This run uses the ASAP7 PDK with modified .lib files. The gates' delay, capacitance and power values were changed, so the results differ from those of the original ASAP7. The other PDK files (.lef, .gds, wire RC) are unchanged.

==> src/rtl/alu_arb_pkg.sv <==
// alu_arb_pkg: shared state encoding, ALU function codes and width helper for alu_arbiter.
// Rev 1.0
`default_nettype none

package alu_arb_pkg;

  typedef enum logic [1:0] {
    IDLE = 2'd0,
    EXEC = 2'd1,
    RESP = 2'd2
  } state_t;

  localparam logic [2:0] F_AND = 3'b000;
  localparam logic [2:0] F_OR  = 3'b001;
  localparam logic [2:0] F_ADD = 3'b010;
  localparam logic [2:0] F_SUB = 3'b110;
  localparam logic [2:0] F_SLT = 3'b111;

  function automatic int ptr_width(input int nreq);
    return (nreq > 1) ? $clog2(nreq) : 1;
  endfunction

endpackage

`default_nettype wire

==> src/rtl/alu_arbiter_if.sv <==
// alu_arbiter_if: requester handshakes and shared-ALU connection of alu_arbiter.
// Rev 1.0
`default_nettype none

interface alu_arbiter_if #(
  parameter int WIDTH = 32,
  parameter int NREQ  = 2
);
  logic [NREQ-1:0]       req_valid;
  logic [NREQ-1:0]       req_ready;
  logic [NREQ*WIDTH-1:0] req_a;
  logic [NREQ*WIDTH-1:0] req_b;
  logic [NREQ*3-1:0]     req_f;
  logic [NREQ-1:0]       resp_valid;
  logic [NREQ-1:0]       resp_ready;
  logic [WIDTH-1:0]      resp_y;
  logic                  resp_c;
  logic [WIDTH-1:0]      alu_a;
  logic [WIDTH-1:0]      alu_b;
  logic [2:0]            alu_f;
  logic [WIDTH-1:0]      alu_y;
  logic                  alu_c;

  modport slave (
    input  req_valid, req_a, req_b, req_f, resp_ready, alu_y, alu_c,
    output req_ready, resp_valid, resp_y, resp_c, alu_a, alu_b, alu_f
  );

  modport master (
    output req_valid, req_a, req_b, req_f, resp_ready, alu_y, alu_c,
    input  req_ready, resp_valid, resp_y, resp_c, alu_a, alu_b, alu_f
  );
endinterface

`default_nettype wire

==> src/rtl/alu_arbiter_rr_picker.sv <==
// rr_picker: combinational round-robin selector, first request at or after ptr (mod NREQ).
// Rev 1.0
`default_nettype none

module rr_picker #(
  parameter int NREQ  = 2,
  parameter int PTR_W = 1
) (
  input  logic [NREQ-1:0]  req_i,
  input  logic [PTR_W-1:0] ptr_i,
  output logic [PTR_W-1:0] gnt_o,
  output logic             any_o
);

  logic [PTR_W:0]   sum;
  logic [PTR_W-1:0] idx;

  // Scan farthest-first so the candidate closest to ptr is the last (winning) assignment.
  always_comb begin
    gnt_o = '0;
    any_o = 1'b0;
    sum   = '0;
    idx   = '0;
    for (int k = NREQ - 1; k >= 0; k--) begin
      sum = {1'b0, ptr_i} + (PTR_W+1)'(k);
      if (sum >= (PTR_W+1)'(NREQ)) begin
        sum = sum - (PTR_W+1)'(NREQ);
      end
      idx = sum[PTR_W-1:0];
      if (req_i[idx]) begin
        gnt_o = idx;
        any_o = 1'b1;
      end
    end
  end

endmodule

`default_nettype wire

==> src/rtl/alu_arbiter.sv <==
// alu_arbiter: round-robin sharing of one combinational ALU, one transaction in flight.
// Rev 1.0 -- optional per-requester grant counters under ALU_ARB_PERF_CNT_EN.
`default_nettype none

module alu_arbiter
  import alu_arb_pkg::*;
#(
  parameter int WIDTH = 32,
  parameter int NREQ  = 2
) (
  input  logic               clk,
  input  logic               reset,
  alu_arbiter_if.slave       bus
`ifdef ALU_ARB_PERF_CNT_EN
  ,
  output logic [NREQ*16-1:0] grant_cnt
`endif
);

  localparam int PTR_W = ptr_width(NREQ);

  state_t             state_q, state_d;
  logic [PTR_W-1:0]   ptr_q, ptr_d;
  logic [PTR_W-1:0]   gnt_q, gnt_d;
  logic [WIDTH-1:0]   a_q, a_d;
  logic [WIDTH-1:0]   b_q, b_d;
  logic [2:0]         f_q, f_d;
  logic [WIDTH-1:0]   y_q, y_d;
  logic               c_q, c_d;
  logic [PTR_W-1:0]   pick_gnt;
  logic               pick_any;
  logic               accept;

  rr_picker #(
    .NREQ  (NREQ),
    .PTR_W (PTR_W)
  ) u_picker (
    .req_i (bus.req_valid),
    .ptr_i (ptr_q),
    .gnt_o (pick_gnt),
    .any_o (pick_any)
  );

  assign accept     = (state_q == IDLE) && pick_any;
  assign bus.alu_a  = a_q;
  assign bus.alu_b  = b_q;
  assign bus.alu_f  = f_q;
  assign bus.resp_y = y_q;
  assign bus.resp_c = c_q;

  always_comb begin
    state_d        = state_q;
    ptr_d          = ptr_q;
    gnt_d          = gnt_q;
    a_d            = a_q;
    b_d            = b_q;
    f_d            = f_q;
    y_d            = y_q;
    c_d            = c_q;
    bus.req_ready  = '0;
    bus.resp_valid = '0;
    case (state_q)
      IDLE: begin
        if (pick_any) begin
          bus.req_ready[pick_gnt] = 1'b1;
          gnt_d   = pick_gnt;
          a_d     = bus.req_a[int'(pick_gnt)*WIDTH +: WIDTH];
          b_d     = bus.req_b[int'(pick_gnt)*WIDTH +: WIDTH];
          f_d     = bus.req_f[int'(pick_gnt)*3 +: 3];
          state_d = EXEC;
        end
      end
      EXEC: begin
        y_d     = bus.alu_y;
        c_d     = bus.alu_c;
        state_d = RESP;
      end
      RESP: begin
        bus.resp_valid[gnt_q] = 1'b1;
        if (bus.resp_ready[gnt_q]) begin
          state_d = IDLE;
          ptr_d   = (int'(gnt_q) == NREQ - 1) ? '0 : gnt_q + PTR_W'(1);
        end
      end
      default: state_d = IDLE;
    endcase
  end

  always_ff @(posedge clk or posedge reset) begin
    if (reset) begin
      state_q <= IDLE;
      ptr_q   <= '0;
      gnt_q   <= '0;
      a_q     <= '0;
      b_q     <= '0;
      f_q     <= '0;
      y_q     <= '0;
      c_q     <= 1'b0;
    end else begin
      state_q <= state_d;
      ptr_q   <= ptr_d;
      gnt_q   <= gnt_d;
      a_q     <= a_d;
      b_q     <= b_d;
      f_q     <= f_d;
      y_q     <= y_d;
      c_q     <= c_d;
    end
  end

`ifdef ALU_ARB_PERF_CNT_EN
  for (genvar i = 0; i < NREQ; i++) begin : g_perf_cnt
    logic [15:0] cnt_q;
    always_ff @(posedge clk or posedge reset) begin
      if (reset) begin
        cnt_q <= '0;
      end else if (accept && (pick_gnt == PTR_W'(i))) begin
        cnt_q <= cnt_q + 16'd1;
      end
    end
    assign grant_cnt[i*16 +: 16] = cnt_q;
  end
`else
  logic unused_accept;
  assign unused_accept = accept;
`endif

endmodule

`default_nettype wire
==> src/flat_wrapper.sv <==
// flat-port wrapper written by rule: the top's interface ports become plain ports
module alu_arbiter_flat import alu_arb_pkg::*;
#(
  parameter int WIDTH = 32,
  parameter int NREQ  = 2
)
  (clk, reset, bus_req_valid, bus_req_a, bus_req_b, bus_req_f, bus_resp_ready, bus_alu_y, bus_alu_c, bus_req_ready, bus_resp_valid, bus_resp_y, bus_resp_c, bus_alu_a, bus_alu_b, bus_alu_f);
  alu_arbiter_if #(.WIDTH(WIDTH), .NREQ(NREQ)) bus_i ();
  input  logic clk;
  input  logic reset;
  input wire logic [$bits(bus_i.req_valid)-1:0] bus_req_valid;
  input wire logic [$bits(bus_i.req_a)-1:0] bus_req_a;
  input wire logic [$bits(bus_i.req_b)-1:0] bus_req_b;
  input wire logic [$bits(bus_i.req_f)-1:0] bus_req_f;
  input wire logic [$bits(bus_i.resp_ready)-1:0] bus_resp_ready;
  input wire logic [$bits(bus_i.alu_y)-1:0] bus_alu_y;
  input wire logic [$bits(bus_i.alu_c)-1:0] bus_alu_c;
  output wire logic [$bits(bus_i.req_ready)-1:0] bus_req_ready;
  output wire logic [$bits(bus_i.resp_valid)-1:0] bus_resp_valid;
  output wire logic [$bits(bus_i.resp_y)-1:0] bus_resp_y;
  output wire logic [$bits(bus_i.resp_c)-1:0] bus_resp_c;
  output wire logic [$bits(bus_i.alu_a)-1:0] bus_alu_a;
  output wire logic [$bits(bus_i.alu_b)-1:0] bus_alu_b;
  output wire logic [$bits(bus_i.alu_f)-1:0] bus_alu_f;
  assign bus_i.req_valid = bus_req_valid;
  assign bus_i.req_a = bus_req_a;
  assign bus_i.req_b = bus_req_b;
  assign bus_i.req_f = bus_req_f;
  assign bus_i.resp_ready = bus_resp_ready;
  assign bus_i.alu_y = bus_alu_y;
  assign bus_i.alu_c = bus_alu_c;
  assign bus_req_ready = bus_i.req_ready;
  assign bus_resp_valid = bus_i.resp_valid;
  assign bus_resp_y = bus_i.resp_y;
  assign bus_resp_c = bus_i.resp_c;
  assign bus_alu_a = bus_i.alu_a;
  assign bus_alu_b = bus_i.alu_b;
  assign bus_alu_f = bus_i.alu_f;
  alu_arbiter #(.WIDTH(WIDTH), .NREQ(NREQ)) u_core (.clk(clk), .reset(reset), .bus(bus_i));
endmodule
==> config.mk <==
export PLATFORM = asap7
export DESIGN_NAME = alu_arbiter_flat
export DESIGN_NICKNAME = d
export VERILOG_FILES = /design/src/rtl/alu_arb_pkg.sv /design/src/rtl/alu_arbiter_if.sv /design/src/rtl/alu_arbiter_rr_picker.sv /design/src/rtl/alu_arbiter.sv /design/src/flat_wrapper.sv
export SDC_FILE = /design/constraint.sdc
export NUM_CORES = 1
export LEC_CHECK = 0
export BC_NLDM_LIB_FILES = /design/modified/asap7sc7p5t_AO_RVT_FF_nldm_211120.lib /design/modified/asap7sc7p5t_INVBUF_RVT_FF_nldm_220122.lib /design/modified/asap7sc7p5t_OA_RVT_FF_nldm_211120.lib /design/modified/asap7sc7p5t_SIMPLE_RVT_FF_nldm_211120.lib /design/modified/asap7sc7p5t_SEQ_RVT_FF_nldm_220123.lib
export BUFFER_PORTS_ARGS = -buffer_cell BUFx4_ASAP7_75t_R
export CORE_MARGIN = 1
export CORE_UTILIZATION = 40
export CORNER = BC
export CTS_BUF_LIST = BUFx4_ASAP7_75t_R
export CTS_CLUSTER_DIAMETER = 5
export DETAILED_ROUTE_END_ITERATION = 6
export HOLD_SLACK_MARGIN = 12.0
export PLACE_DENSITY = 0.74
export SETUP_SLACK_MARGIN = 30.0
export SLEW_MARGIN = 20
export SYNTH_ARGS = -nofsm -noshare
export SYNTH_HDL_FRONTEND = slang
export SYNTH_SLANG_ARGS = --single-unit
==> constraint.sdc <==
# times in ps, capacitances in fF
create_clock -name clk -period 240 [get_ports clk]
set_clock_uncertainty 5 [all_clocks]
set_input_delay 24 -clock clk [delete_from_list [all_inputs] [get_ports clk]]
set_output_delay 24 -clock clk [all_outputs]
set_load 3 [all_outputs]
==> asap7_excerpts/config.mk <==
# Some lines of asap7/config.mk
# A value set with ?= is a default, which the design's own settings replace.
export DONT_USE_CELLS          = *x1p*_ASAP7* *xp*_ASAP7*
export DONT_USE_CELLS          += SDF* ICG*
export PLACE_DENSITY ?= 0.60
export MIN_ROUTING_LAYER       ?= M2
export MIN_CLK_ROUTING_LAYER   ?= M4
export MAX_ROUTING_LAYER       ?= M7
==> asap7_excerpts/tech.lef <==
# Some lines of asap7/lef/asap7_tech_1x_201209.lef
LAYER M2
  TYPE ROUTING ;
  DIRECTION HORIZONTAL ;
  WIDTH 0.018 ;
  PITCH 0.045 0.036 ;
END M2
LAYER M3
  TYPE ROUTING ;
  DIRECTION VERTICAL ;
  PITCH 0.036 ;
  WIDTH 0.018 ;
END M3
LAYER M4
  TYPE ROUTING ;
  DIRECTION HORIZONTAL ;
  PITCH 0.048 ;
  WIDTH 0.024 ;
END M4
LAYER M5
  TYPE ROUTING ;
  DIRECTION VERTICAL ;
  PITCH 0.048 ;
  WIDTH 0.024 ;
END M5
LAYER M6
  TYPE ROUTING ;
  DIRECTION HORIZONTAL ;
  PITCH 0.064 ;
  WIDTH 0.032 ;
END M6
LAYER M7
  TYPE ROUTING ;
  DIRECTION VERTICAL ;
  PITCH 0.064 ;
  WIDTH 0.032 ;
  TYPE ROUTING ;
  DIRECTION VERTICAL ;
END M7
# Some lines of asap7/lef/asap7sc7p5t_28_R_1x_220121a.lef
SITE asap7sc7p5t
  CLASS CORE ;
  SIZE 0.054 BY 0.270 ;
END asap7sc7p5t
==> asap7_excerpts/setRC.tcl <==
# Some lines of asap7/setRC.tcl
# kohm/um and fF/um, for estimates until the routed wires are extracted.
set_layer_rc -layer M2 -resistance 4.62311E-02 -capacitance 1.84542E-01
set_layer_rc -layer M3 -resistance 3.63251E-02 -capacitance 1.53955E-01
set_layer_rc -layer M4 -resistance 2.03083E-02 -capacitance 1.89434E-01
set_layer_rc -layer M5 -resistance 1.93005E-02 -capacitance 1.71593E-01
set_layer_rc -layer M6 -resistance 1.18619E-02 -capacitance 1.76146E-01
set_layer_rc -layer M7 -resistance 1.25311E-02 -capacitance 1.47030E-01
set_wire_rc -signal -resistance 3.23151E-02 -capacitance 1.73323E-01
set_wire_rc -clock -resistance 5.13971E-02 -capacitance 1.44549E-01
==> asap7_excerpts/modified/cells.lib <==
/* modified .lib (not the original values) */
/* Excerpt of the modified library that the flow read. Cells: for some kinds of gate, the type with
   the most total area after synthesis (run 1). It also covers part of the worst setup path after
   synthesis (run 1). Delay tables are given for some arcs of that path, cut to the rows and columns
   near its slews and loads. Further tables are examples, with their first few index points only.
   All files have the units and conditions of the first. Other cells, attributes and tables are
   omitted. */
/* /design/modified/asap7sc7p5t_AO_RVT_FF_nldm_211120.lib (modified) */
library (asap7sc7p5t_AO_RVT_FF_nldm_211120) {
  delay_model : table_lookup;
  capacitive_load_unit (1,ff);
  leakage_power_unit : "1pW";
  time_unit : "1ps";
  voltage_unit : "1V";
  input_threshold_pct_fall : 50;
  input_threshold_pct_rise : 50;
  nom_voltage : 0.77;
  output_threshold_pct_fall : 50;
  output_threshold_pct_rise : 50;
  slew_lower_threshold_pct_fall : 10;
  slew_lower_threshold_pct_rise : 10;
  slew_upper_threshold_pct_fall : 90;
  slew_upper_threshold_pct_rise : 90;
  lu_table_template (delay_template_7x7_x1) {
    variable_1 : input_net_transition;
    variable_2 : total_output_net_capacitance;
  }
  power_lut_template (power_template_7x7_x1) {
    variable_1 : input_transition_time;
    variable_2 : total_output_net_capacitance;
  }
  cell (AO222x2_ASAP7_75t_R) {
    area : 0.17496;
    leakage_power () {
      value : 336.878;
    }
    pin (Y) {
      direction : output;
      function : "(A1 * A2) + (B1 * B2) + (C1 * C2)";
      timing () {
        related_pin : "A1";
        timing_sense : positive_unate;
        timing_type : combinational;
        cell_rise (delay_template_7x7_x1) {
          index_1 ("5, 10, 20");
          index_2 ("1.44, 2.88, 5.76");
          values ( \
            "11.2953, 12.9537, 15.6849", \
            "12.0817, 13.7336, 16.4674", \
            "13.825, 15.4752, 18.2007" \
          );
        }
      }
      internal_power () {
        related_pin : "C2";
        when : "(!A1 * !A2 * !B1 * !B2 * C1)";
        rise_power (power_template_7x7_x1) {
          index_1 ("5, 10, 20");
          index_2 ("1.44, 2.88");
          values ( \
            "0.163197, 0.169214", \
            "0.159752, 0.165663", \
            "0.156335, 0.159531" \
          );
        }
      }
    }
    pin (A1) {
      direction : input;
      capacitance : 0.789492;
    }
    pin (A2) {
      direction : input;
      capacitance : 0.745459;
    }
    pin (B1) {
      direction : input;
      capacitance : 0.784543;
    }
    pin (B2) {
      direction : input;
      capacitance : 0.724672;
    }
    pin (C1) {
      direction : input;
      capacitance : 0.841548;
    }
    pin (C2) {
      direction : input;
      capacitance : 0.786065;
    }
  }
}
/* /design/modified/asap7sc7p5t_INVBUF_RVT_FF_nldm_220122.lib (modified) */
library (asap7sc7p5t_INVBUF_RVT_FF_nldm_211120) {
  lu_table_template (delay_template_7x7_x1) {
    variable_1 : input_net_transition;
    variable_2 : total_output_net_capacitance;
  }
  power_lut_template (power_template_7x7_x1) {
    variable_1 : input_transition_time;
    variable_2 : total_output_net_capacitance;
  }
  cell (BUFx2_ASAP7_75t_R) {
    area : 0.0729;
    leakage_power () {
      value : 142.645;
    }
    pin (Y) {
      direction : output;
      function : "A";
      timing () {
        related_pin : "A";
        timing_sense : positive_unate;
        timing_type : combinational;
        cell_rise (delay_template_7x7_x1) {
          index_1 ("5, 10, 20");
          index_2 ("2.88, 5.76");
          values ( \
            "11.0564, 14.0502", \
            "12.1778, 15.1734", \
            "14.1621, 17.1502" \
          );
        }
      }
    }
    pin (A) {
      direction : input;
      capacitance : 0.646287;
    }
  }
  cell (BUFx3_ASAP7_75t_R) {
    area : 0.08748;
    pin (Y) {
      direction : output;
      function : "A";
      timing () {
        related_pin : "A";
        timing_sense : positive_unate;
        timing_type : combinational;
        cell_rise (delay_template_7x7_x1) {
          index_1 ("5, 10, 20");
          index_2 ("2.88, 5.76, 11.52");
          values ( \
            "9.68761, 11.803, 15.6827", \
            "10.7876, 12.895, 16.7692", \
            "12.7713, 14.8879, 18.7307" \
          );
        }
      }
    }
    pin (A) {
      direction : input;
      capacitance : 0.776735;
    }
  }
  cell (INVx1_ASAP7_75t_R) {
    area : 0.04374;
    leakage_power () {
      value : 59.6876;
    }
    pin (Y) {
      direction : output;
      function : "!A";
      timing () {
        related_pin : "A";
        timing_sense : negative_unate;
        timing_type : combinational;
        cell_rise (delay_template_7x7_x1) {
          index_1 ("5, 10");
          index_2 ("0.72, 1.44");
          values ( \
            "3.14032, 4.33438", \
            "4.03397, 5.35117" \
          );
        }
      }
      internal_power () {
        related_pin : "A";
        rise_power (power_template_7x7_x1) {
          index_1 ("5, 10, 20");
          index_2 ("0.72, 1.44, 2.88");
          values ( \
            "0.120208, 0.123803, 0.126753", \
            "0.115739, 0.117903, 0.120093", \
            "0.1173, 0.118146, 0.118851" \
          );
        }
      }
    }
    pin (A) {
      direction : input;
      capacitance : 0.888831;
    }
  }
}
/* /design/modified/asap7sc7p5t_OA_RVT_FF_nldm_211120.lib (modified) */
library (asap7sc7p5t_OA_RVT_FF_nldm_211120) {
  lu_table_template (delay_template_7x7_x1) {
    variable_1 : input_net_transition;
    variable_2 : total_output_net_capacitance;
  }
  cell (OA21x2_ASAP7_75t_R) {
    area : 0.10206;
    leakage_power () {
      value : 249.809;
    }
    pin (Y) {
      direction : output;
      function : "(A1 * B) + (A2 * B)";
      timing () {
        related_pin : "A1";
        timing_sense : positive_unate;
        timing_type : combinational;
        cell_rise (delay_template_7x7_x1) {
          index_1 ("5, 10, 20");
          index_2 ("1.44, 2.88");
          values ( \
            "14.5177, 16.8666", \
            "15.8742, 18.2237", \
            "18.4751, 20.8004" \
          );
        }
      }
    }
    pin (A1) {
      direction : input;
      capacitance : 0.643091;
    }
    pin (A2) {
      direction : input;
      capacitance : 0.67443;
    }
    pin (B) {
      direction : input;
      capacitance : 0.661774;
    }
  }
}
/* /design/modified/asap7sc7p5t_SIMPLE_RVT_FF_nldm_211120.lib (modified) */
library (asap7sc7p5t_SIMPLE_RVT_FF_nldm_250407) {
  lu_table_template (delay_template_7x7) {
    variable_1 : input_net_transition;
    variable_2 : total_output_net_capacitance;
  }
  cell (AND2x4_ASAP7_75t_R) {
    area : 0.1458;
    pin (Y) {
      direction : output;
      function : "(A * B)";
      timing () {
        related_pin : "B";
        timing_sense : positive_unate;
        timing_type : combinational;
        cell_rise (delay_template_7x7) {
          index_1 ("5, 10, 20, 40");
          index_2 ("2.88, 5.76, 11.52");
          values ( \
            "10.6774, 12.5744, 15.8543", \
            "11.7848, 13.6788, 16.9586", \
            "13.7442, 15.6494, 18.9282", \
            "16.2911, 18.2228, 21.5595" \
          );
        }
      }
    }
    pin (A) {
      direction : input;
      capacitance : 1.11701;
    }
    pin (B) {
      direction : input;
      capacitance : 1.07643;
    }
  }
  cell (AND3x1_ASAP7_75t_R) {
    area : 0.08748;
    cell_leakage_power : 102.527;
    leakage_power () {
      value : 102.527;
    }
    pin (Y) {
      direction : output;
      function : "(A * B * C)";
      timing () {
        related_pin : "C";
        timing_sense : positive_unate;
        timing_type : combinational;
        cell_rise (delay_template_7x7) {
          index_1 ("5, 10");
          index_2 ("0.72, 1.44, 2.88");
          values ( \
            "13.0221, 15.0019, 18.3855", \
            "13.531, 15.5073, 18.8928" \
          );
        }
      }
    }
    pin (A) {
      direction : input;
      capacitance : 0.646789;
    }
    pin (B) {
      direction : input;
      capacitance : 0.606323;
    }
    pin (C) {
      direction : input;
      capacitance : 0.638963;
    }
  }
  cell (NAND2x1_ASAP7_75t_R) {
    area : 0.08748;
    cell_leakage_power : 122.678;
    leakage_power () {
      value : 122.678;
    }
    pin (Y) {
      direction : output;
      function : "(!A) + (!B)";
      timing () {
        related_pin : "A";
        timing_sense : negative_unate;
        timing_type : combinational;
        cell_rise (delay_template_7x7) {
          index_1 ("5, 10, 20");
          index_2 ("0.72, 1.44");
          values ( \
            "5.50601, 6.92761", \
            "6.66973, 8.09982", \
            "8.72895, 10.4305" \
          );
        }
      }
    }
    pin (A) {
      direction : input;
      capacitance : 1.43504;
    }
    pin (B) {
      direction : input;
      capacitance : 1.43713;
    }
  }
  cell (NOR2x1_ASAP7_75t_R) {
    area : 0.08748;
    cell_leakage_power : 120.646;
    leakage_power () {
      value : 120.646;
    }
    pin (Y) {
      direction : output;
      function : "(!A * !B)";
      timing () {
        related_pin : "A";
        timing_sense : negative_unate;
        timing_type : combinational;
        cell_rise (delay_template_7x7) {
          index_1 ("5, 10, 20");
          index_2 ("0.72, 1.44, 2.88");
          values ( \
            "6.10934, 7.81028, 11.1371", \
            "7.20671, 8.96194, 12.3054", \
            "8.62048, 10.7132, 14.4283" \
          );
        }
      }
    }
    pin (A) {
      direction : input;
      capacitance : 1.00228;
    }
    pin (B) {
      direction : input;
      capacitance : 1.01585;
    }
  }
  cell (OR3x1_ASAP7_75t_R) {
    area : 0.08748;
    cell_leakage_power : 176.92;
    leakage_power () {
      value : 176.92;
    }
    pin (Y) {
      direction : output;
      function : "(A) + (B) + (C)";
      timing () {
        related_pin : "A";
        timing_sense : positive_unate;
        timing_type : combinational;
        cell_rise (delay_template_7x7) {
          index_1 ("5, 10");
          index_2 ("0.72, 1.44, 2.88");
          values ( \
            "5.49204, 6.63636, 8.78119", \
            "6.26571, 7.41147, 9.56043" \
          );
        }
      }
    }
    pin (A) {
      direction : input;
      capacitance : 0.699454;
    }
    pin (B) {
      direction : input;
      capacitance : 0.65611;
    }
    pin (C) {
      direction : input;
      capacitance : 0.691507;
    }
  }
  cell (TIEHIx1_ASAP7_75t_R) {
    area : 0.04374;
    cell_leakage_power : 1.40105;
    leakage_power () {
      value : 1.40105;
    }
    pin (H) {
      direction : output;
      function : "1";
    }
  }
}
/* /design/modified/asap7sc7p5t_SEQ_RVT_FF_nldm_220123.lib (modified) */
library (asap7sc7p5t_SEQ_RVT_FF_nldm_220123) {
  lu_table_template (delay_template_7x7) {
    variable_1 : input_net_transition;
    variable_2 : total_output_net_capacitance;
  }
  power_lut_template (passive_power_template_7x1) {
    variable_1 : input_transition_time;
  }
  cell (DFFASRHQNx1_ASAP7_75t_R) {
    area : 0.37908;
    leakage_power () {
      value : 337.488;
    }
    pin (QN) {
      direction : output;
      function : "IQN";
      timing () {
        related_pin : "CLK";
        timing_sense : non_unate;
        timing_type : rising_edge;
        cell_rise (delay_template_7x7) {
          index_1 ("5, 10, 20");
          index_2 ("1.44, 2.88, 5.76, 11.52");
          values ( \
            "25.095, 28.7093, 34.7097, 44.9168", \
            "26.0406, 29.6567, 35.6558, 45.8858", \
            "27.7197, 31.3355, 37.3365, 47.5626" \
          );
        }
      }
    }
    pin (CLK) {
      direction : input;
      capacitance : 0.639003;
      internal_power () {
        when : "(!D * !RESETN * !SETN * !QN)";
        rise_power (passive_power_template_7x1) {
          index_1 ("5, 10, 20");
          values ( \
            "0.34119, 0.336253, 0.331471" \
          );
        }
      }
    }
    pin (D) {
      direction : input;
      capacitance : 0.791755;
    }
    pin (RESETN) {
      direction : input;
      capacitance : 1.01969;
    }
    pin (SETN) {
      direction : input;
      capacitance : 1.47886;
    }
    ff (IQN,IQNN) {
      clear : "!SETN";
      clocked_on : "CLK";
      next_state : "!D";
      preset : "!RESETN";
    }
  }
}
(results with the modified .lib)
Yosys cells after proc, flatten, opt, wreduce, memory -nomap -nowiden

Cells that the tools add are included.

Flip-flop bits (word level): 104
Logic and storage cells: 57

Add/subtract/negate cells: 4
Multiply operators: 1
Order comparisons: 8
Equality and inequality tests: 4
Shift-type cells: 3
Muxes and demuxes: 23
Reductions and logical operators: 6

Operator list:

| cell                                                  | number |
|---|---|
| variable part select 64 x 7 -> 32 bit                 | 2 |
| variable part select 6 x 32 -> 3 bit                  | 1 |
| 2-to-1 mux 1 bit                                      | 15 |
| 2-to-1 mux 2 bit                                      | 5 |
| < comparator 1 x 2 -> 1 bit, second input constant    | 4 |
| one-hot mux 2 bit (3 select lines)                    | 1 |
| AND reduction 2 bit                                   | 3 |
| inequality test 2 x 1 -> 1 bit, second input constant | 2 |
| multiplier 1 x 2 -> 3 bit, second input constant      | 1 |
| adder 1 x 1 -> 2 bit, second input constant           | 1 |
| demux 1 bit (select 1 bit)                            | 2 |
| == test 2 x 1 -> 1 bit, second input constant         | 1 |
| == test 2 bit, second input constant                  | 1 |
| >= comparator 1 bit, second input constant            | 2 |
| >= comparator 1 x 2 -> 1 bit, second input constant   | 1 |
| >= comparator 2 bit, second input constant            | 1 |
| logical AND 1 bit                                     | 2 |
| zero test 2 bit                                       | 1 |
| subtractor 1 bit, second input constant               | 2 |
| adder 1 bit, second input constant                    | 1 |

Depth between registers and ports, before layout

Gate-level depths: netlist (run 1).

Depth after elaboration: 13
Depth in mapped cells: 6
Mapped depth without buffers: 3

Hierarchy

Synthesis (run 1) repeated with hierarchy kept, for this count alone.

Cell total of the unflattened synthesis: 604
Area, all modules: 79.651 µm²

Modules (own cells, without submodules):

| module      | times used | cells an instance | area an instance (µm²) | sequential area each (µm²) |
|---|---|---|---|---|
| alu_arbiter | 1          | 601               | 79.388                 | 39.424 |
| rr_picker   | 1          | 3                 | 0.262                  | 0.000 |

Worst setup path before layout (run 1)

Ideal clock, no wire load.

Kind: register -> output
From: reg u_core.state_q[1]
To: out bus_req_ready[1]
Data arrival time: 98.0 ps
Data required time: 211.0 ps
Path slack: 113.0 ps
Cell stages (with the launch flop): 6
Buffers on the path: 3
Cell sequence: DFFASRHQNx1 > AND2x4 > AND3x1 > BUFx2 > BUFx3 > BUFx3

Longest elaborated chain between the ends: 2

RTL lines:

| element                | line               | RTL |
|---|---|---|
| start, declared        | alu_arbiter.sv:22  | `state_t state_q, state_d;` |
| start signal, assigned | alu_arbiter.sv:100 | `state_q <= state_d;` |
| zero test 2 bit        | --                 |  |
| 2-to-1 mux 2 bit       | alu_arbiter.sv:62  | `case (state_q)` |
| end, declared          | flat_wrapper.sv:18 | `output wire logic [$bits(bus_i.req_ready)-1:0] bus_req_ready;` |

No other way between the ends.

Worst setup path in the final report (run 1)

From: reg u_core.ptr_q
To: out bus_req_ready[1]

Longest elaborated chain between the ends: 13
Elaborated cells on any way between the ends: 22
Those cells by class: add/sub (3); order compare (4); mux (14); reduce/logical (1)

RTL lines:

| element                                                                                         | line                                                     | RTL |
|---|---|---|
| start, declared                                                                                 | alu_arbiter.sv:23                                        | `logic [PTR_W-1:0] ptr_q, ptr_d;` |
| start signal, assigned                                                                          | alu_arbiter.sv:101                                       | `ptr_q <= ptr_d;` |
| adder 1 x 1 -> 2 bit                                                                            | alu_arbiter_rr_picker.sv:25                              | `sum = {1'b0, ptr_i} + (PTR_W+1)'(k);` |
| >= comparator 2 bit / subtractor 1 bit (equally long branches)                                  | alu_arbiter_rr_picker.sv:26, alu_arbiter_rr_picker.sv:27 |  |
| 2-to-1 mux 1 bit                                                                                | alu_arbiter_rr_picker.sv:26                              | `if (sum >= (PTR_W+1)'(NREQ)) begin` |
| 2-to-1 mux 1 bit (implied by the code) (2 in a row)                                             | alu_arbiter_rr_picker.sv:30                              | `if (req_i[idx]) begin` |
| 2-to-1 mux 1 bit (2 in a row)                                                                   | alu_arbiter_rr_picker.sv:30                              |  |
| < comparator 1 x 2 -> 1 bit (implied by the code) / >= comparator 1 bit (equally long branches) | alu_arbiter.sv:65                                        | `bus.req_ready[pick_gnt] = 1'b1;` |
| logical AND 1 bit (implied by the code)                                                         | alu_arbiter.sv:65                                        |  |
| 2-to-1 mux 1 bit (implied by the code)                                                          | alu_arbiter.sv:65                                        |  |
| demux 1 bit (select 1 bit)                                                                      | alu_arbiter.sv:65                                        |  |
| 2-to-1 mux 2 bit *                                                                              | alu_arbiter.sv:64                                        | `if (pick_any) begin` |
| 2-to-1 mux 2 bit *                                                                              | alu_arbiter.sv:62                                        |  |

Mark *: on every way between the ends. The rest lies on a longest branch, timed or not. The select of a mux whose other input is x is not followed.

Cells and area after synthesis (run 1), for the excerpt's cell types

Cells by type:

| cell type       | number | area of all instances (µm²) |
|---|---|---|
| DFFASRHQNx1     | 104    | 39.424 |
| AO222x2         | 67     | 11.722 |
| INVx1           | 107    | 4.680 |
| OA21x2          | 33     | 3.368 |
| OR3x1           | 34     | 2.974 |
| BUFx2           | 27     | 1.968 |
| AND3x1          | 3      | 0.262 |
| BUFx3           | 2      | 0.175 |
| AND2x4          | 1      | 0.146 |
| NAND2x1         | 1      | 0.087 |
| NOR2x1          | 1      | 0.087 |
| TIEHIx1         | 1      | 0.044 |
| other types (8) | 13     | 1.866 |
| total           | 394    | 66.806 |

Worst setup path after synthesis (run 1), arc by arc

Ideal clock, no wire load.

Kind: register -> output
Launch clock arrival: 0.0 ps

Arcs:

| cell type   | arc       | edge in and out | input transition (ps) | fanout | load (fF) | cell delay (ps) |
|---|---|---|---|---|---|---|
| DFFASRHQNx1 | CLK to QN | rise to rise    | 0.0                   | 4      | 3.18      | 28.4 |
| AND2x4      | B to Y    | rise to rise    | 18.1                  | 3      | 2.53      | 13.1 |
| AND3x1      | C to Y    | rise to rise    | 6.1                   | 1      | 0.65      | 12.9 |
| BUFx2       | A to Y    | rise to rise    | 6.6                   | 6      | 4.01      | 12.6 |
| BUFx3       | A to Y    | rise to rise    | 10.9                  | 10     | 7.85      | 14.5 |
| BUFx3       | A to Y    | rise to rise    | 13.7                  | 10     | 10.10     | 16.5 |

Data arrival time: 98.0 ps
Data required time: 211.0 ps
Path slack: 113.0 ps

(results with the modified .lib)
==> impl_metrics.toml, run 1 <==
[global_routing]
grt_pass1_vias = 6404
grt_first_pass_wirelength_um = 3210
track_usage_pct = 11.2
grt-ovfl-total = 0
grt_max_degree = 45

[power]
combPwrFrac_pct = 59.7
p_leak_nw = 116
p_switching_mw = 1.68
vdd_drop_max_uv = 9130
power_mw = 4.08
swShare_pct = 41.1
internal_power_mw = 2.40
power_frac_seq_pct = 31.8
power.density_nw_per_um2 = 31500
p_clk_share_pct = 8.4

[worst_setup_path]
path_buf_inv = 2
cp-start-kind = "flip-flop"
crit_start = "u_core.ptr_q"
cpLargestDelayFamily = "buffers and inverters"
reg2reg_from = "u_core.state_q[1]"
slowest_delay_ps = 36
cp_max_fo = 33
cp.arrival_ps = 162
crit_type = "reg -> out"
worstPathCellList = "NAND2x1 > AND3x1 > BUFx3 > BUFx4"
crit_required_ps = 211
endpoint_kind = "output port"
crit_slowest_cell = "DFFASRHQNx1"

[min_path]
hold_class = "in -> reg"
min-delay-start = "bus_req_b[11]"

[sta]
fin_crit_ps = 191
tightest_slew_ps = 88.6
slew_viol_final = 0
finalSetupViolations = 0
setup_tns_ps = 0
hold_viol_final = 0
max_slew_margin_pct = 72.3
min_period_over_period_pct = 79.5
rsz0062_at_grt = "false"
max_freq_ghz = 5.24

[finish]
final_nets = 1315
multiInputGateArea_um2 = 19.7
register_area_um2 = 39.4
drive_gt1_share_pct = 68.7
layout_common_cells = "BUFx2 (381), BUFx4 (285), INVx1 (107), DFFASRHQNx1 (104), TIEHIx1 (104)"
antenna_cells = 0
area_growth_syn_to_layout_pct = 93.7
layout_commonest_cell = "BUFx2"
fillers = 643

[floorplanning]
io_pins = 277
core_area_um2 = 163
fp.dieH_um = 14.9
initial_utilization_pct = 41.0
die-area_um2 = 223
fp.dieW_um = 14.9
rows = 47

[clock_tree]
cts-resized-gates = 0
cts_inserted_buffers = 9
clock_latency_ps = 37
root_buffer = "BUFx4"
clk_pin_slew_worst_paths_ps = 18
cts.htree.levels = 3
tritoncts = "built"
cts_hold_buf = 174
postCtsSetupRepairBufs = 0
numClockSinks = 104
clockBufferDepth = 2

[routing]
wl_m3_um = 1300
wirelength_m2_um = 738
dr_wl_m4_um = 304
drt_pass1_iterations = 4
drtAntennaViolNets = 0
vias_per_cell = 6.15
drtIter0Drc = 173
routedWlPerCell_um = 2.02
drc_errors = 0
route.vias.total = 7627
wirelength_um = 2500
routed.top_layer = "M5"

[placed_design]
io_buffers = 276
place_congestion = 0.580
dp_hpwl_um = 1470

[yosys]
synth_cell_type_count = 20
yosysWarnings = 1
ys_ff_latch = 104
synth_top_area_cell = "DFFASRHQNx1"
yosysSeqAreaShare_pct = 59.0
netlist_instances = 394
avgSynthCellArea_um2 = 0.170
syn_area_um2 = 66.8
synth_top_area_share_pct = 59.0
synth_area_leaders = "DFFASRHQNx1 (59%), AO222x2 (18%), INVx1 (7.0%)"

[status]
status = "completed"

[flow_run]
cap_violations = 0
## routing by layer
metal	GRT usage (%)	up-vias
M6	0	0
M2	22.8	3922
M3	22.0	739
M1	-	2783
M7	0	-
M5	5.97	0
M4	4.30	183
## power by group through the flow
stage / logic (mW) / registers [mW] / clock network [mW]
final: 2.44 / 1.30 / 0.344
after global routing: 2.52 / 1.31 / 0.362
after CTS: 2.29 / 1.30 / 0.346
after detailed placement: 2.03 / 1.31 / 0
after global placement: 2.01 / 1.31 / 0
after floorplan: 1.37 / 1.30 / 0
## tightest hold or removal path: stages
cell,delay [ps]
BUFx4,12
AO222x2,11
BUFx2,9
## stage by stage
step	cells	area (um2)	hold WS [ps]	utilization, %	setup slack [ps]
detailed placement	844	100	25.5	61.5	92.1
global placement	844	100	24.5	61.5	92.7
finish	1240	129	5.77	79.3	49.3
floorplan	497	71.3	22.0	-	56.5
CTS	1033	114	-5.84	70.1	50.9
global route	1240	129	3.02	79.3	42.7
## area by class of cell
cell class	instances	area share (%)
timing repair buffer	667	44.0
sequential	104	30.5
multi-input combinational	149	15.2
inverter	107	3.63
tie	104	3.52
tap	94	2.12
clock buffer	9	0.710
clock inverter	6	0.338
## cell families (layout without fill, tap and decap cells)
group / Yosys count / after routing / share of synthesized area (%)
compound gates: 107 / 107 / 23.9
buf+inv: 140 / 789 / 11.4
flops: 104 / 104 / 59.0
other cells: 1 / 104 / 0.0655
simple gates: 42 / 42 / 5.59
## sequential cells by signal, summed over array words and instances, names as in the netlist
register and cells:
u_core.bus.resp_c 1, u_core.bus.alu_f 3, u_core.state_q 2, u_core.bus.resp_y 32
u_core.bus.alu_a 32, u_core.bus.alu_b 32, u_core.ptr_q 1, u_core.gnt_q 1
## synth_stat cells
master / count
BUFx6f: 2
OR3x1: 34
BUFx12f: 2
BUFx3: 2
AND2x4: 1
AO222x2: 67
TIEHIx1: 1
AND3x1: 3
AO31x2: 1
OA211x2: 1
BUFx2: 27
AOI22x1: 1
OA21x2: 33
NOR2x1: 1
DFFASRHQNx1: 104
AO21x1: 3
NAND2x1: 1
AND2x2: 2
INVx1: 107
OAI21x1: 1
## path summary, 6_finish.rpt
kind                                              to  slack (ps)  cells after the start
worst max-delay path                bus_req_ready[1]          49                      4
worst min-delay path            u_core.bus.alu_b[11]           6                      3
worst max register to register  u_core.bus.alu_b[20]          92                      5
worst min register to register  u_core.bus.resp_y[1]          30                      2
max in group asynchronous          u_core.state_q[0]         154                      5
min in group asynchronous       u_core.bus.alu_a[23]          13                      4
(Power assumes the default switching activity.)
==> run 2, diff against run 1 <==
--- a/config.mk
+++ b/config.mk
@@ -5,6 +5,7 @@
 export SDC_FILE = /design/constraint.sdc
 export NUM_CORES = 1
 export LEC_CHECK = 0
+export ABC_AREA = 1
 export BC_NLDM_LIB_FILES = /design/modified/asap7sc7p5t_AO_RVT_FF_nldm_211120.lib /design/modified/asap7sc7p5t_INVBUF_RVT_FF_nldm_220122.lib /design/modified/asap7sc7p5t_OA_RVT_FF_nldm_211120.lib /design/modified/asap7sc7p5t_SIMPLE_RVT_FF_nldm_211120.lib /design/modified/asap7sc7p5t_SEQ_RVT_FF_nldm_220123.lib
 export BUFFER_PORTS_ARGS = -buffer_cell BUFx4_ASAP7_75t_R
 export CORE_MARGIN = 1
@@ -14,7 +15,7 @@
 export CTS_CLUSTER_DIAMETER = 5
 export DETAILED_ROUTE_END_ITERATION = 6
 export HOLD_SLACK_MARGIN = 12.0
-export PLACE_DENSITY = 0.74
+export PLACE_DENSITY = 0.71
 export SETUP_SLACK_MARGIN = 30.0
 export SLEW_MARGIN = 20
 export SYNTH_ARGS = -nofsm -noshare
==> constraint.sdc (replaced) <==
# times in ps, capacitances in fF
create_clock -name clk -period 171 [get_ports clk]
set_clock_uncertainty 5 [all_clocks]
set_input_delay 17.1 -clock clk [delete_from_list [all_inputs] [get_ports clk]]
set_output_delay 17.1 -clock clk [all_outputs]
set_load 3 [all_outputs]
(results with the modified .lib)
==> impl_metrics.toml, run 2 <==
[status]
status = "complete, but fails checks"
violations = "setup timing"

[sta]
fin_ws_ps = -10.7
setup_tns_ps = -106
rsz0062_at_grt = "true"
tightest_slew_ps = 237
min_period_over_period_pct = 106
finalSetupViolations = 17
hold_viol_final = 0
slew_viol_final = 0
max_freq_ghz = 5.50
fin_hold_ws_ps = 14.6
fin_crit_ps = 182
max_slew_margin_pct = 26.0

[clock_tree]
cts_inserted_buffers = 9
clk_pin_slew_worst_paths_ps = 20
cts.htree.levels = 3
tritoncts = "built"
root_buffer = "BUFx4"
numClockSinks = 104
clock_latency_ps = 38
clockBufferDepth = 2

[yosys]
synth.most_common_cell = "INVx1"
synth_comb_area_leader = "compound AO/OA/AOI/OAI gates"
synth_top_area_share_pct = 38.5
synth_top_area_cell = "DFFASRHQNx1"
netlist_instances = 837
synthArstFlopShare_pct = 100
synth-compound-area-share_pct = 35.6
avgSynthCellArea_um2 = 0.122
yosysWarnings = 1
synth_cell_type_count = 19
synth_xor_area_share_pct = 0
yosys.area_share.simple_pct = 10.0
synthAdderAreaFrac_pct = 0
yosys-top-cells-count = "INVx1 (242), AOI21x1 (135), DFFASRHQNx1 (104)"
ys_ff_latch = 104
syn_area_um2 = 103
yosysSeqAreaShare_pct = 38.5
synth_ff_type = "DFFASRHQNx1"
synth_area_leaders = "DFFASRHQNx1 (38%), AOI21x1 (15%), AOI211x1 (11%)"

[finish]
layout_commonest_cell = "BUFx2"
final_nets = 1782
drive_gt1_share_pct = 51.4
area_growth_syn_to_layout_pct = 66.0
antenna_cells = 0
fillers = 1114
layout_common_cells = "BUFx2 (410), BUFx4 (284), INVx1 (239), AOI21x1 (135)"

[min_path]
hold_class = "in -> reg"

[power]
power_mw = 6.67
power.density_nw_per_um2 = 39200
p_leak_nw = 154
vdd_drop_max_uv = 19200

[global_routing]
grt_pass1_vias = 9072
grt_max_degree = 69
grt-ovfl-total = 0
track_usage_pct = 10.7
grt_first_pass_wirelength_um = 4500

[placed_design]
dp_hpwl_um = 1970
io_buffers = 276
pre_cts_ws_ps = 37.1
place_congestion = 0.553

[routing]
drc_errors = 0
vias_per_cell = 6.02
drt_pass1_iterations = 4
drtAntennaViolNets = 0
route.vias.total = 10400
wirelength_um = 3230
routedWlPerCell_um = 1.87
drtIter0Drc = 224

[worst_setup_path]
endpoint_kind = "flip-flop"
worstPathCellList = "BUFx8 > AOI211x1 > OR2x2 > BUFx2 > AO21x1"
cp-start-kind = "flip-flop"
cpLargestDelayFamily = "buffers and inverters"
path_buf_inv = 2
crit_slowest_cell = "DFFASRHQNx1"
slowest_delay_ps = 29
cp.arrival_ps = 211
crit_type = "reg -> reg"
cp_max_fo = 68
crit_required_ps = 201

[floorplanning]
die-area_um2 = 324
io_pins = 277
fp.dieH_um = 18.0
initial_utilization_pct = 41.1
core_area_um2 = 249
fp.dieW_um = 18.0
rows = 58

[flow_run]
cap_violations = 0
[run 2: cell types whose count changed after synthesis, moves of 5 or more]
cell      delta
AO21x1      +99
AO222x2     -67
AOI211x1    +67
AOI21x1    +135
BUFx2       +16
BUFx3       +16
INVx1      +135
NAND2x1      +5
NOR2x1      +35
OA21x2      -33
OR2x2       +68
OR3x1       -33
[run 2: routing by layer]
layer	up-vias	track usage, %	wire, um
M4	153	5.12	481
M1	4015	-	-
M2	5392	23.9	1060
M7	-	0	0
M6	0	0	0
M3	843	20.3	1540
M5	6	3.62	152
[run 2: worst paths after layout]
kind                            depth (start not counted)  slack, ps           startpoint                    end
min in group asynchronous                               5         20                reset   u_core.bus.alu_a[19]
worst max-delay path                                    5        -11         u_core.ptr_q   u_core.bus.alu_b[15]
worst min register to register                          2         25  u_core.bus.alu_f[1]    u_core.bus.alu_f[1]
worst min-delay path                                    5         15     bus_req_valid[0]   u_core.bus.alu_b[12]
worst max register to register                          5        -11         u_core.ptr_q   u_core.bus.alu_b[15]
max in group asynchronous                               6         95                reset  u_core.bus.resp_y[31]
[run 2: layout make-up]
cell class	count	area (um2)	share of cell area [%]
Inverter	243	10.7	6.30
Sequential cell	104	39.4	23.2
Clock inverter	7	0.539	0.317
Tie cell	104	4.55	2.67
Timing Repair Buffer	726	63.1	37.1
Tap cell	116	3.38	1.99
Multi-Input combinational cell	421	47.5	27.9
Clock buffer	9	0.919	0.540
[run 2: cell families after synthesis]
logic type / after synthesis
buf+inv: 311
other cells: 1
flops: 104
compound gates: 305
simple gates: 116
[run 2: report_power, final]
| part | switching [mW] | leakage (nW) | internal, mW |
|---|---|---|---|
| sequential | 0.443 | 21.0 | 1.57 |
| combinational | 2.35 | 132 | 1.78 |
| clock | 0.396 | 1.81 | 0.121 |
[run 2: timing repair]
action,4_1_cts,5_1_grt
setup endpoints to repair,3,82
setup buffers,5,4
cloned,1,1
gates resized for setup,12,17
pin swaps,5,4
hold buffers,264,146
hold endpoints to repair,122,90
[run 2: metrics by stage]
| step | utilization, % | cells | cell area [um2] |
|---|---|---|---|
| floorplan | - | 940 | 107 |
| global placement | 54.8 | 1293 | 137 |
| detailed placement | 54.8 | 1293 | 137 |
| CTS | 63.5 | 1579 | 158 |
| global route | 68.2 | 1730 | 170 |
| finish | 68.2 | 1730 | 170 |
[run 2: worst reg2reg max path, delay by kind of cell, from the launching register on]
kind | cells | stage delay (ps)
flip-flops | 1 | 29
AND/OR/NAND/NOR | 1 | 12
buffers and inverters | 2 | 31
AO/OA/AOI/OAI | 2 | 101
==> run 3, diff against run 2 <==
--- a/config.mk
+++ b/config.mk
@@ -7,7 +7,7 @@
 export LEC_CHECK = 0
 export ABC_AREA = 1
 export BC_NLDM_LIB_FILES = /design/modified/asap7sc7p5t_AO_RVT_FF_nldm_211120.lib /design/modified/asap7sc7p5t_INVBUF_RVT_FF_nldm_220122.lib /design/modified/asap7sc7p5t_OA_RVT_FF_nldm_211120.lib /design/modified/asap7sc7p5t_SIMPLE_RVT_FF_nldm_211120.lib /design/modified/asap7sc7p5t_SEQ_RVT_FF_nldm_220123.lib
-export BUFFER_PORTS_ARGS = -buffer_cell BUFx4_ASAP7_75t_R
+export BUFFER_PORTS_ARGS = -buffer_cell BUFx2_ASAP7_75t_R
 export CORE_MARGIN = 1
 export CORE_UTILIZATION = 40
 export CORNER = BC
(results with the modified .lib)
==> impl_metrics.toml, run 3 (synthesis gave the netlist of run 2 again) <==
[status]
status = "complete, but fails checks"
violations = "setup timing"

[routing]
vias_per_cell = 6.05
drtAntennaViolNets = 0
drtIter0Drc = 216
drt_pass1_iterations = 4
routedWlPerCell_um = 1.89
wirelength_um = 3420
wirelength_m2_um = 1070
route.vias.total = 11000
drc_errors = 0
dr_wl_m4_um = 464
wl_m3_um = 1730

[finish]
fin_area_um2 = 167
layout_common_cells = "BUFx2 (771), INVx1 (239), AOI21x1 (135), DFFASRHQNx1 (104), TIEHIx1 (104)"
final_nets = 1863
drive_gt1_share_pct = 53.2
area_growth_syn_to_layout_pct = 63.2
layout_commonest_cell = "BUFx2"
final_util_pct = 67.1
fin_cells = 1811
fillers = 1112
multiInputGateArea_um2 = 47.0
antenna_cells = 0
register_area_um2 = 39.4

[placed_design]
dp_hpwl_um = 1930
place_congestion = 0.539
place_area_um2 = 128
io_buffers = 276
dp.cells = 1289
pre_cts_ws_ps = 44.9

[sta]
finalSetupViolations = 12
fin_ws_ps = -6.36
rsz0062_at_grt = "true"
hold_viol_final = 0
max_freq_ghz = 5.64
slew_viol_final = 0
fin_crit_ps = 177
tightest_slew_ps = 305
max_slew_margin_pct = 4.65
min_period_over_period_pct = 104

[global_routing]
grt_pass1_vias = 9521
track_usage_pct = 10.7
grt-ovfl-total = 0
grt_max_degree = 69
grt_first_pass_wirelength_um = 4520

[power]
power.density_nw_per_um2 = 37900
power_mw = 6.34
p_leak_nw = 144
vdd_drop_max_uv = 20000

[min_path]
min-delay-start = "bus_req_a[45]"
min_path_cells = 7
hold_class = "in -> reg"

[clock_tree]
clockBufferDepth = 2
cts_inserted_buffers = 9
root_buffer = "BUFx4"
numClockSinks = 104
cts.htree.levels = 3
clk_pin_slew_worst_paths_ps = 21
clock_latency_ps = 39
tritoncts = "built"

[worst_setup_path]
crit_required_ps = 194
reg2reg_from = "u_core.ptr_q"
worstPathCellList = "BUFx2 > BUFx2 > OR2x2 > BUFx24 > AOI21x1 > AO21x1 > BUFx2"
cpLargestDelayFamily = "buffers and inverters"
slowest_delay_ps = 16
path_depth = 7
crit_type = "in -> reg"
cpMostUsedCell = "BUFx2"
cp-start-kind = "input port"
r2r_cells = 5
crit_slowest_cell = "BUFx24"
cp_max_fo = 68
path_buf_inv = 4
cp.arrival_ps = 200
crit_start = "bus_req_valid[0]"
endpoint_kind = "flip-flop"

[floorplanning]
io_pins = 277
fp.dieH_um = 18.0
rows = 58
fp.dieW_um = 18.0
die-area_um2 = 324
core_area_um2 = 249
initial_utilization_pct = 41.1

[flow_run]
cap_violations = 0
run 3: cell count changes in the layout (fill, tap and decap cells not counted), sizes merged:
cell     previous run  this run
BUF               735       816
CKINVDC             0         1
INV               250       249
run 3: final cells by class:
class	count	share of cell area (%)
Clock inverter	7	0.497
Inverter	243	6.40
Sequential cell	104	23.6
Tie cell	104	2.72
Clock buffer	9	0.549
Timing Repair Buffer	807	36.2
Tap cell	116	2.02
Multi-Input combinational cell	421	28.1
run 3: path summary, 6_finish.rpt:
check	to	slack, ps
worst max-delay path	u_core.bus.alu_b[31]	-6
worst min-delay path	u_core.bus.alu_a[13]	13
worst max register to register	u_core.bus.alu_b[15]	3
worst min register to register	u_core.bus.alu_b[25]	25
max in group asynchronous	u_core.bus.alu_b[12]	119
min in group asynchronous	u_core.bus.alu_a[8]	16
run 3: timing repair:
item | CTS | global route
hold buffers | 264 | 233
pin swaps | 4 | 2
endpoints found under the setup margin | 3 | 38
setup buffers | 7 | 2
hold endpoints to repair | 188 | 97
gates resized for setup | 7 | 9
run 3: worst reg2reg max path: cells and delay by family, from the launching register on:
kind | cells | stage delay [ps]
flip-flops | 1 | 34
buffers and inverters | 2 | 29
AO/OA/AOI/OAI | 2 | 85
AND/OR/NAND/NOR | 1 | 12
run 3: stage by stage:
step	TNS, ps	hold slack [ps]
floorplan	0	13.4
detailed placement	0	22.1
CTS	0	-6.32
global placement	0	21.9
global route	-0.502	11.8
finish	-37.3	12.9
run 3: power by group:
group	total (mW)	internal, mW	leakage, nW	switching (mW)
logic	3.78	1.45	121	2.33
registers	2.02	1.57	21.0	0.442
clock network	0.538	0.126	1.98	0.412
total	6.34	3.15	144	3.18
run 3: metal layers:
layer	share of wire, %	track usage [%]	up-vias
M7	0.058	0	-
M6	0.029	0	2
M5	4.5	3.16	2
M4	14	4.54	159
M3	50	21.4	926
M2	31	23.4	5692
M1	-	-	4177
